$ cat src/rtl/sram_rmw_ctrl.sv
// sram_rmw_ctrl: valid/ready request front end for a 1RW SRAM without byte enables.
// Partial writes become a read cycle followed by a merged write cycle.
module sram_rmw_ctrl #(
    parameter int DATA_WIDTH = 64,
    parameter int ADDR_WIDTH = 10
) (
    input  logic                  clk_i,
    input  logic                  rst_i,
    input  logic                  req_valid_i,
    output logic                  req_ready_o,
    input  logic                  req_we_i,
    input  logic [ADDR_WIDTH-1:0] req_addr_i,
    input  logic [DATA_WIDTH-1:0] req_wdata_i,
    input  logic [DATA_WIDTH/8-1:0] req_be_i,
    output logic                  rsp_valid_o,
    input  logic                  rsp_ready_i,
    output logic                  rsp_we_o,
    output logic [DATA_WIDTH-1:0] rsp_rdata_o,
    output logic                  sram_we_o,
    output logic [ADDR_WIDTH-1:0] sram_addr_o,
    output logic [DATA_WIDTH-1:0] sram_wdata_o,
    input  logic [DATA_WIDTH-1:0] sram_rdata_i
);

    localparam int BE_WIDTH = DATA_WIDTH / 8;

    typedef enum logic [1:0] {
        IDLE,
        RD_CAP,
        RMW_WR
    } state_t;

    state_t r_state;
    state_t w_next;

    logic                  r_rsp_valid;
    logic                  r_rsp_we;
    logic [DATA_WIDTH-1:0] r_rsp_rdata;

    logic [ADDR_WIDTH-1:0] r_addr;
    logic [DATA_WIDTH-1:0] r_wdata;
    logic [BE_WIDTH-1:0]   r_be;

    logic                  w_rsp_free;
    logic                  w_accept;
    logic                  w_be_full;
    logic                  w_be_zero;
    logic                  w_load;
    logic                  w_load_we;
    logic [DATA_WIDTH-1:0] w_load_data;
    logic [DATA_WIDTH-1:0] w_merge;
    logic                  w_sram_we;
    logic [ADDR_WIDTH-1:0] w_sram_addr;
    logic [DATA_WIDTH-1:0] w_sram_wdata;

    // The slot may drain on the same edge a new request is accepted.
    assign w_rsp_free  = !r_rsp_valid || rsp_ready_i;
    assign req_ready_o = (r_state == IDLE) && w_rsp_free;
    assign w_accept    = req_valid_i && req_ready_o;
    assign w_be_full   = &req_be_i;
    assign w_be_zero   = ~|req_be_i;

    always_comb begin
        w_merge = sram_rdata_i;
        for (int i = 0; i < BE_WIDTH; i++) begin
            if (r_be[i]) begin
                w_merge[8*i +: 8] = r_wdata[8*i +: 8];
            end
        end
    end

    always_comb begin
        w_next       = r_state;
        w_sram_we    = 1'b0;
        w_sram_addr  = '0;
        w_sram_wdata = '0;
        w_load       = 1'b0;
        w_load_we    = 1'b0;
        w_load_data  = '0;
        unique case (r_state)
            IDLE: begin
                if (w_accept) begin
                    w_sram_addr = req_addr_i;
                    if (!req_we_i) begin
                        w_next = RD_CAP;
                    end else if (w_be_full) begin
                        w_sram_we    = 1'b1;
                        w_sram_wdata = req_wdata_i;
                        w_load       = 1'b1;
                        w_load_we    = 1'b1;
                    end else if (w_be_zero) begin
                        w_load    = 1'b1;
                        w_load_we = 1'b1;
                    end else begin
                        w_next = RMW_WR;
                    end
                end
            end
            RD_CAP: begin
                w_load      = 1'b1;
                w_load_data = sram_rdata_i;
                w_next      = IDLE;
            end
            RMW_WR: begin
                w_sram_we    = 1'b1;
                w_sram_addr  = r_addr;
                w_sram_wdata = w_merge;
                w_load       = 1'b1;
                w_load_we    = 1'b1;
                w_next       = IDLE;
            end
            default: begin
                w_next = IDLE;
            end
        endcase
    end

    always_ff @(posedge clk_i) begin
        if (rst_i) begin
            r_state <= IDLE;
        end else begin
            r_state <= w_next;
        end
    end

    always_ff @(posedge clk_i) begin
        if (rst_i) begin
            r_addr  <= '0;
            r_wdata <= '0;
            r_be    <= '0;
        end else if (w_accept) begin
            r_addr  <= req_addr_i;
            r_wdata <= req_wdata_i;
            r_be    <= req_be_i;
        end
    end

    // A new response loading on the draining edge takes the slot.
    always_ff @(posedge clk_i) begin
        if (rst_i) begin
            r_rsp_valid <= 1'b0;
            r_rsp_we    <= 1'b0;
            r_rsp_rdata <= '0;
        end else if (w_load) begin
            r_rsp_valid <= 1'b1;
            r_rsp_we    <= w_load_we;
            r_rsp_rdata <= w_load_data;
        end else if (r_rsp_valid && rsp_ready_i) begin
            r_rsp_valid <= 1'b0;
        end
    end

    assign rsp_valid_o  = r_rsp_valid;
    assign rsp_we_o     = r_rsp_we;
    assign rsp_rdata_o  = r_rsp_rdata;

    // Reset masks the SRAM port so an abandoned RMW never writes.
    assign sram_we_o    = w_sram_we && !rst_i;
    assign sram_addr_o  = rst_i ? '0 : w_sram_addr;
    assign sram_wdata_o = rst_i ? '0 : w_sram_wdata;

endmodule

$ cat config.mk
export PLATFORM = asap7
export DESIGN_NAME = sram_rmw_ctrl
export DESIGN_NICKNAME = d
export VERILOG_FILES = /design/src/rtl/sram_rmw_ctrl.sv
export SDC_FILE = /design/constraint.sdc
export NUM_CORES = 1
export LEC_CHECK = 0
export BUFFER_PORTS_ARGS = -buffer_cell BUFx4_ASAP7_75t_R
export CAP_MARGIN = 40
export CORE_MARGIN = 1
export CORE_UTILIZATION = 30
export CORNER = WC
export DETAILED_ROUTE_END_ITERATION = 10
export HOLD_SLACK_MARGIN = 15.0
export PLACE_DENSITY = 0.5
export SLEW_MARGIN = 0
export SYNTH_ARGS = -nofsm -noshare
export SYNTH_HDL_FRONTEND = slang
export SYNTH_SLANG_ARGS = --single-unit
$ cat constraint.sdc
# times in ps, capacitances in fF
create_clock -name clk_i -period 1210 [get_ports clk_i]
set_input_delay 242 -clock clk_i [delete_from_list [all_inputs] [get_ports clk_i]]
set_output_delay 242 -clock clk_i [all_outputs]
set_load 1 [all_outputs]
# Word-level counts from Yosys, hierarchy flattened
# Cells that the tools add are included.
# op_classes
n_addsub	0
n_mul	0
div	0
n_lt_le_gt_ge	0
n_eq_ne	4
shift	0
n_mux	32
bitwise	1
n_reduce_logical	14
# ops
cell	n
64-bit 2-to-1 mux	5
64-bit one-hot mux with 2 select lines	1
8-bit 2-to-1 mux	8
10-bit 2-to-1 mux	2
10-bit one-hot mux with 2 select lines	1
1-bit 2-to-1 mux	9
8-bit AND reduction	1
8-bit OR reduction	1
2-bit 2-to-1 mux	3
1-bit one-hot mux with 2 select lines	3
1-bit logical AND	4
2-bit OR reduction	2
3-bit AND reduction	1
2-bit by 1-bit == test with 1-bit output (second input constant)	1
2-bit == test (second input constant)	1
1-bit logical NOT	2
2-bit logical NOT	1
2-bit by 1-bit inequality test with 1-bit output (second input constant)	1
2-bit inequality test (second input constant)	1
2-bit nonzero test	1
1-bit logical OR	1
1-bit inverter	1
# word_totals
ff_bits	150
latchBits	0
ramBits	0
rom_bits	0
in_bits	151
out_inout_bits	142
word_cells	58
n_memories	0

# Depth between registers and ports, before layout
# depth
word_depth	7
mapped_depth	7
mapped_depth_nobuf	4

# Worst setup path after synthesis
# OpenSTA, ideal clock, no wires.
# synth_path
path_kind	input to output
startpoint	input req_be_i[4]
endpoint	output sram_wdata_o[54]
arrival_time_ps	516.9
required_time_ps	968.0
slack_ps	451.1
stages	6
n_path_buf	2
path_cell_list	AND4x1 AND5x1 AND4x1 BUFx3 BUFx3 AO22x2
# synth_between
elab_chain_len	6
# synth_rtl
element	line	text
start, declared	14	input logic [DATA_WIDTH/8-1:0] req_be_i,
8-bit AND reduction	60	assign w_be_full = &req_be_i;
64-bit 2-to-1 mux	86	end else if (w_be_full) begin
64-bit 2-to-1 mux	84	if (!req_we_i) begin
64-bit 2-to-1 mux	82	if (w_accept) begin
64-bit one-hot mux with 2 select lines	80	unique case (r_state)
64-bit 2-to-1 mux	160	assign sram_wdata_o = rst_i ? '0 : w_sram_wdata;
end, declared	21	output logic [DATA_WIDTH-1:0] sram_wdata_o,
# No other way between the ends.

# Final worst setup path
# layout_path
startpoint	register r_state[0]
endpoint	output sram_wdata_o[38]
# layout_between
elab_chain_len	6
word_cells_on_any_way	7
cone_classes	eq/ne (1); mux (3); reduce/logical (3)
# layout_rtl
element	line	text
start, declared	33	state_t r_state;
start signal, assigned	122	r_state <= w_next;
2-bit logical NOT	58, 80	
1-bit logical AND	58	assign req_ready_o = (r_state == IDLE) && w_rsp_free;
1-bit logical AND	59	assign w_accept = req_valid_i && req_ready_o;
64-bit 2-to-1 mux	82	
64-bit one-hot mux with 2 select lines (*)	80	
64-bit 2-to-1 mux (*)	160	
# Every way passes the cells marked *; elsewhere a longest branch is shown, timed or not.

==> results.txt <==
- The worst setup path is captured at an output pin.
* Number of synthesized register bits: 150
- Primary FF master, synth: DFFHQNx1_ASAP7_75t_R
* Worst Path Class, Setup: reg2out
* Number of synthesis warnings: 1
- Once the floorplan was initialized, standard cells occupied 30.7% of the core.
* Sinks on the clock net: 150
* Maximum number of pins on one net before global-route repair: a little under 100
- Max Freq: a little over 1 GHz
- Counting stages on the worst path, the most repeated cell is BUFx2_ASAP7_75t_R.
- The tree is rooted in a BUFx4_ASAP7_75t_R.
* Final Slew Violations: 0
- For the worst setup path, the data arrival time is ~750 ps.
- Normalized max-slew margin: between 20% and 30%
- Data required time at the worst endpoint: around 970 ps
* Die span in x: approximately 22 um
* Count of final setup violators: 0
- In the layout the commonest cells are BUFx4_ASAP7_75t_R (293), DFFHQNx1_ASAP7_75t_R (150), INVx1_ASAP7_75t_R (144).
- At the pin with the least slew margin, the transition time is about 250 ps.
- Fraction of the yosys area taken by sequential cells: about 36%
* Clock Skew: around 7.4 ps
- The floorplan step defined a core boundary enclosing between 300 and 400 sq um.
- Worst-path clk slew: between 20 and 25 ps
- Detailed routing inserted a total of a little over 9000 vias.
* Vias in the first global route: about 8700
- Routed wire per std cell: around 2.6 um
- Counting flops with an async set or reset pin after synthesis yields a share of 0%.
- Netlist Area Pre-Place: about 120 sq um
- In this run the vertical extent of the chip is approximately 22 um.
* Final setup margin: about 220 ps
- Setup repair after global routing missed its margin: false
- Number of antenna repair diodes: 0
- Gates resized during post-CTS repair numbered 0.
- Worst hold slack: between 100 and 150 ps
- IR analysis of the VDD net gives a maximum drop of ~0.00087 V.
- Post-CTS timing repair inserted 0 buffers for setup.
- Aggregate global-route resource usage: between 8 and 9%
- Skew-Pair Late Insertion Delay: roughly 130 ps
- Number of hold violations in the final report: 0
- TritonCTS clock tree: built
- In the final layout, the share of cells above drive strength 1 is 47.5%.
* # rows: 73
- At the end of routability-driven placement, the weighted congestion stood at 0.553.
- HP Class: reg2reg
- Most frequent standard cell in the layout excluding fill and tap cells: BUFx4_ASAP7_75t_R
- For the final routed database, the setup TNS stands at 0 ps.
- The detail route stage leaves a number of antenna-violating nets equal to 0.
* Category of the worst setup path launch point: register
* Final net count: between 1000 and 1500
- Clock tree buffer depth: 2
- The first global-routing pass estimated approximately 5000 um of wire.
- Summed over all layers, the global routing overflow is 0.
* Vias per cell: ~7.1
* Htree depth: 4
- The die covers between 400 and 500 sq um.
* Port Buffer Count: 292
* Ratio of final minimum period to clock period: a little over 80%
- Cell type with the highest aggregate area in the netlist: DFFHQNx1_ASAP7_75t_R
- Cell breakdown of the critical path: BUFx2 -> OA211x2 -> AND2x2 -> AND4x1 -> BUFx2 -> AO22x2 -> BUFx4
* Number of remaining DRC errors: 0
- Nets in the synthesized netlist: between 1000 and 1500
- The largest single stage delay on the critical path is 101 ps.
- Post-placement setup slack: approximately 250 ps
- Area growth from synthesis to layout: 24.1%
* Top-area cell type share of the netlist area: 36.2%
- Power spread over the standard cell area amounts to between 2000 and 2500 mW/mm^2.
- Half-perimeter wire length after detailed placement: 2400 um
* Count of mapped cells out of synthesis: between 1000 and 1500
- 1st-pass router iterations: 3
* Leakage power of the design: approximately 2200 nW
- Hold buffers post-CTS: 0
* Mean area per synthesized cell: around 0.12 sq um
- Max-cap violations in this run came to 0.
* Critical Path Slowest Stage Cell: BUFx2_ASAP7_75t_R
* Top Ports: around 290
* Clock period minus final worst setup slack: around 1000 ps
* Number of DRC markers after the initial detailed-route iteration: between 200 and 250
- Cts bufs inserted: 17
- Largest fanout on the critical path: 39
- Summed over all layers, the routed wires come to about 3400 um.
- Distinct cells, synth: 26
- Most area-consuming cells after synthesis: DFFHQNx1_ASAP7_75t_R (36%), AO22x2_ASAP7_75t_R (13%), BUFx2_ASAP7_75t_R (8.5%), OA211x2_ASAP7_75t_R (7.9%), NAND2x1_ASAP7_75t_R (5.4%)
- Tot Pwr: between 0.0003 and 0.0004 W
* Status: completed
==> power breakdown <==
part / internal [W] / switching [W]
clock network: 0.0000774 / 0.0000448
registers: 0.000126 / 0.00000777
logic: 0.0000309 / 0.0000220
==> metal layers <==
metal / vias up / routed length [um] / GRT usage [%]
M1: 3636 / - / -
M2: 4992 / 1410 / 19.3
M3: 529 / 1470 / 15.0
M4: 186 / 334 / 4.00
M5: 0 / 211 / 3.28
M6: 0 / 0 / 0
M7: - / 0 / 0
==> Yosys cell counts, types with 7 or more instances <==
cell type,instances
AND2x2_ASAP7_75t_R,11
AND3x1_ASAP7_75t_R,7
AO21x1_ASAP7_75t_R,67
AO22x1_ASAP7_75t_R,17
AO22x2_ASAP7_75t_R,110
AO32x1_ASAP7_75t_R,10
BUFx2_ASAP7_75t_R,141
BUFx3_ASAP7_75t_R,29
DFFHQNx1_ASAP7_75t_R,150
INVx1_ASAP7_75t_R,145
NAND2x1_ASAP7_75t_R,75
NOR2x1_ASAP7_75t_R,64
OA211x2_ASAP7_75t_R,82
OR2x2_ASAP7_75t_R,10
OR3x1_ASAP7_75t_R,64
==> flip-flops by register name, summed over array words and instances (netlist names) <==
register	flops
r_wdata	64
rsp_rdata_o	64
r_addr	10
r_be	8
rsp_we_o	1
r_state	2
rsp_valid_o	1
==> worst max-delay path, delay by kind of cell, from the launching register on <==
kind	cells	cell delay (ps)
AO/OA/AOI/OAI	2	148
buffers and inverters	3	203
flip-flops	1	75
AND/OR/NAND/NOR	2	155
==> per-stage QoR <==
| step | area [sq um] | cells | util [%] |
|---|---|---|---|
| detailed placement | 143 | 1285 | 36.3 |
| finish | 150 | 1317 | 38.0 |
| CTS | 149 | 1315 | 37.8 |
| global route | 150 | 1317 | 38.0 |
| floorplan | 121 | 1004 | - |
| global placement | 143 | 1285 | 36.3 |
==> cells by family (layout without fill, tap and decap cells) <==
| family | count (synthesis) | count (layout) | synth area share [%] |
|---|---|---|---|
| buffers and inverters | 315 | 482 | 15.9 |
| AOI/OAI and AO/OA | 294 | 294 | 29.7 |
| and+or+nand+nor | 243 | 243 | 17.9 |
| DFF | 150 | 150 | 36.2 |
| adders and majority gates | 1 | 1 | 0.109 |
| xor gates and xnor gates | 1 | 1 | 0.133 |
==> layout make-up <==
type                    count  area (sq um)
clock buffers              27          5.67
clock inverters             3         0.219
fillers                  1982           244
inverters                 145          6.37
multi-input cells         539          57.8
flip-flops and latches    150          43.7
well taps                 146          4.26
repair buffers            307          31.7
==> worst paths after layout <==
path                      startpoint                     endpoint  slack [ps]  cells after the start
max          r_state[0]$_SDFFE_PP0P_             sram_wdata_o[38]         219                      7
min            rsp_we_o$_SDFFE_PP0P_        rsp_we_o$_SDFFE_PP0P_         107                      2
max reg2reg  r_state[0]$_SDFFE_PP0P_  rsp_rdata_o[3]$_SDFFE_PP0P_         490                      6
min reg2reg    rsp_we_o$_SDFFE_PP0P_        rsp_we_o$_SDFFE_PP0P_         107                      2
(Power assumes the default switching activity.)
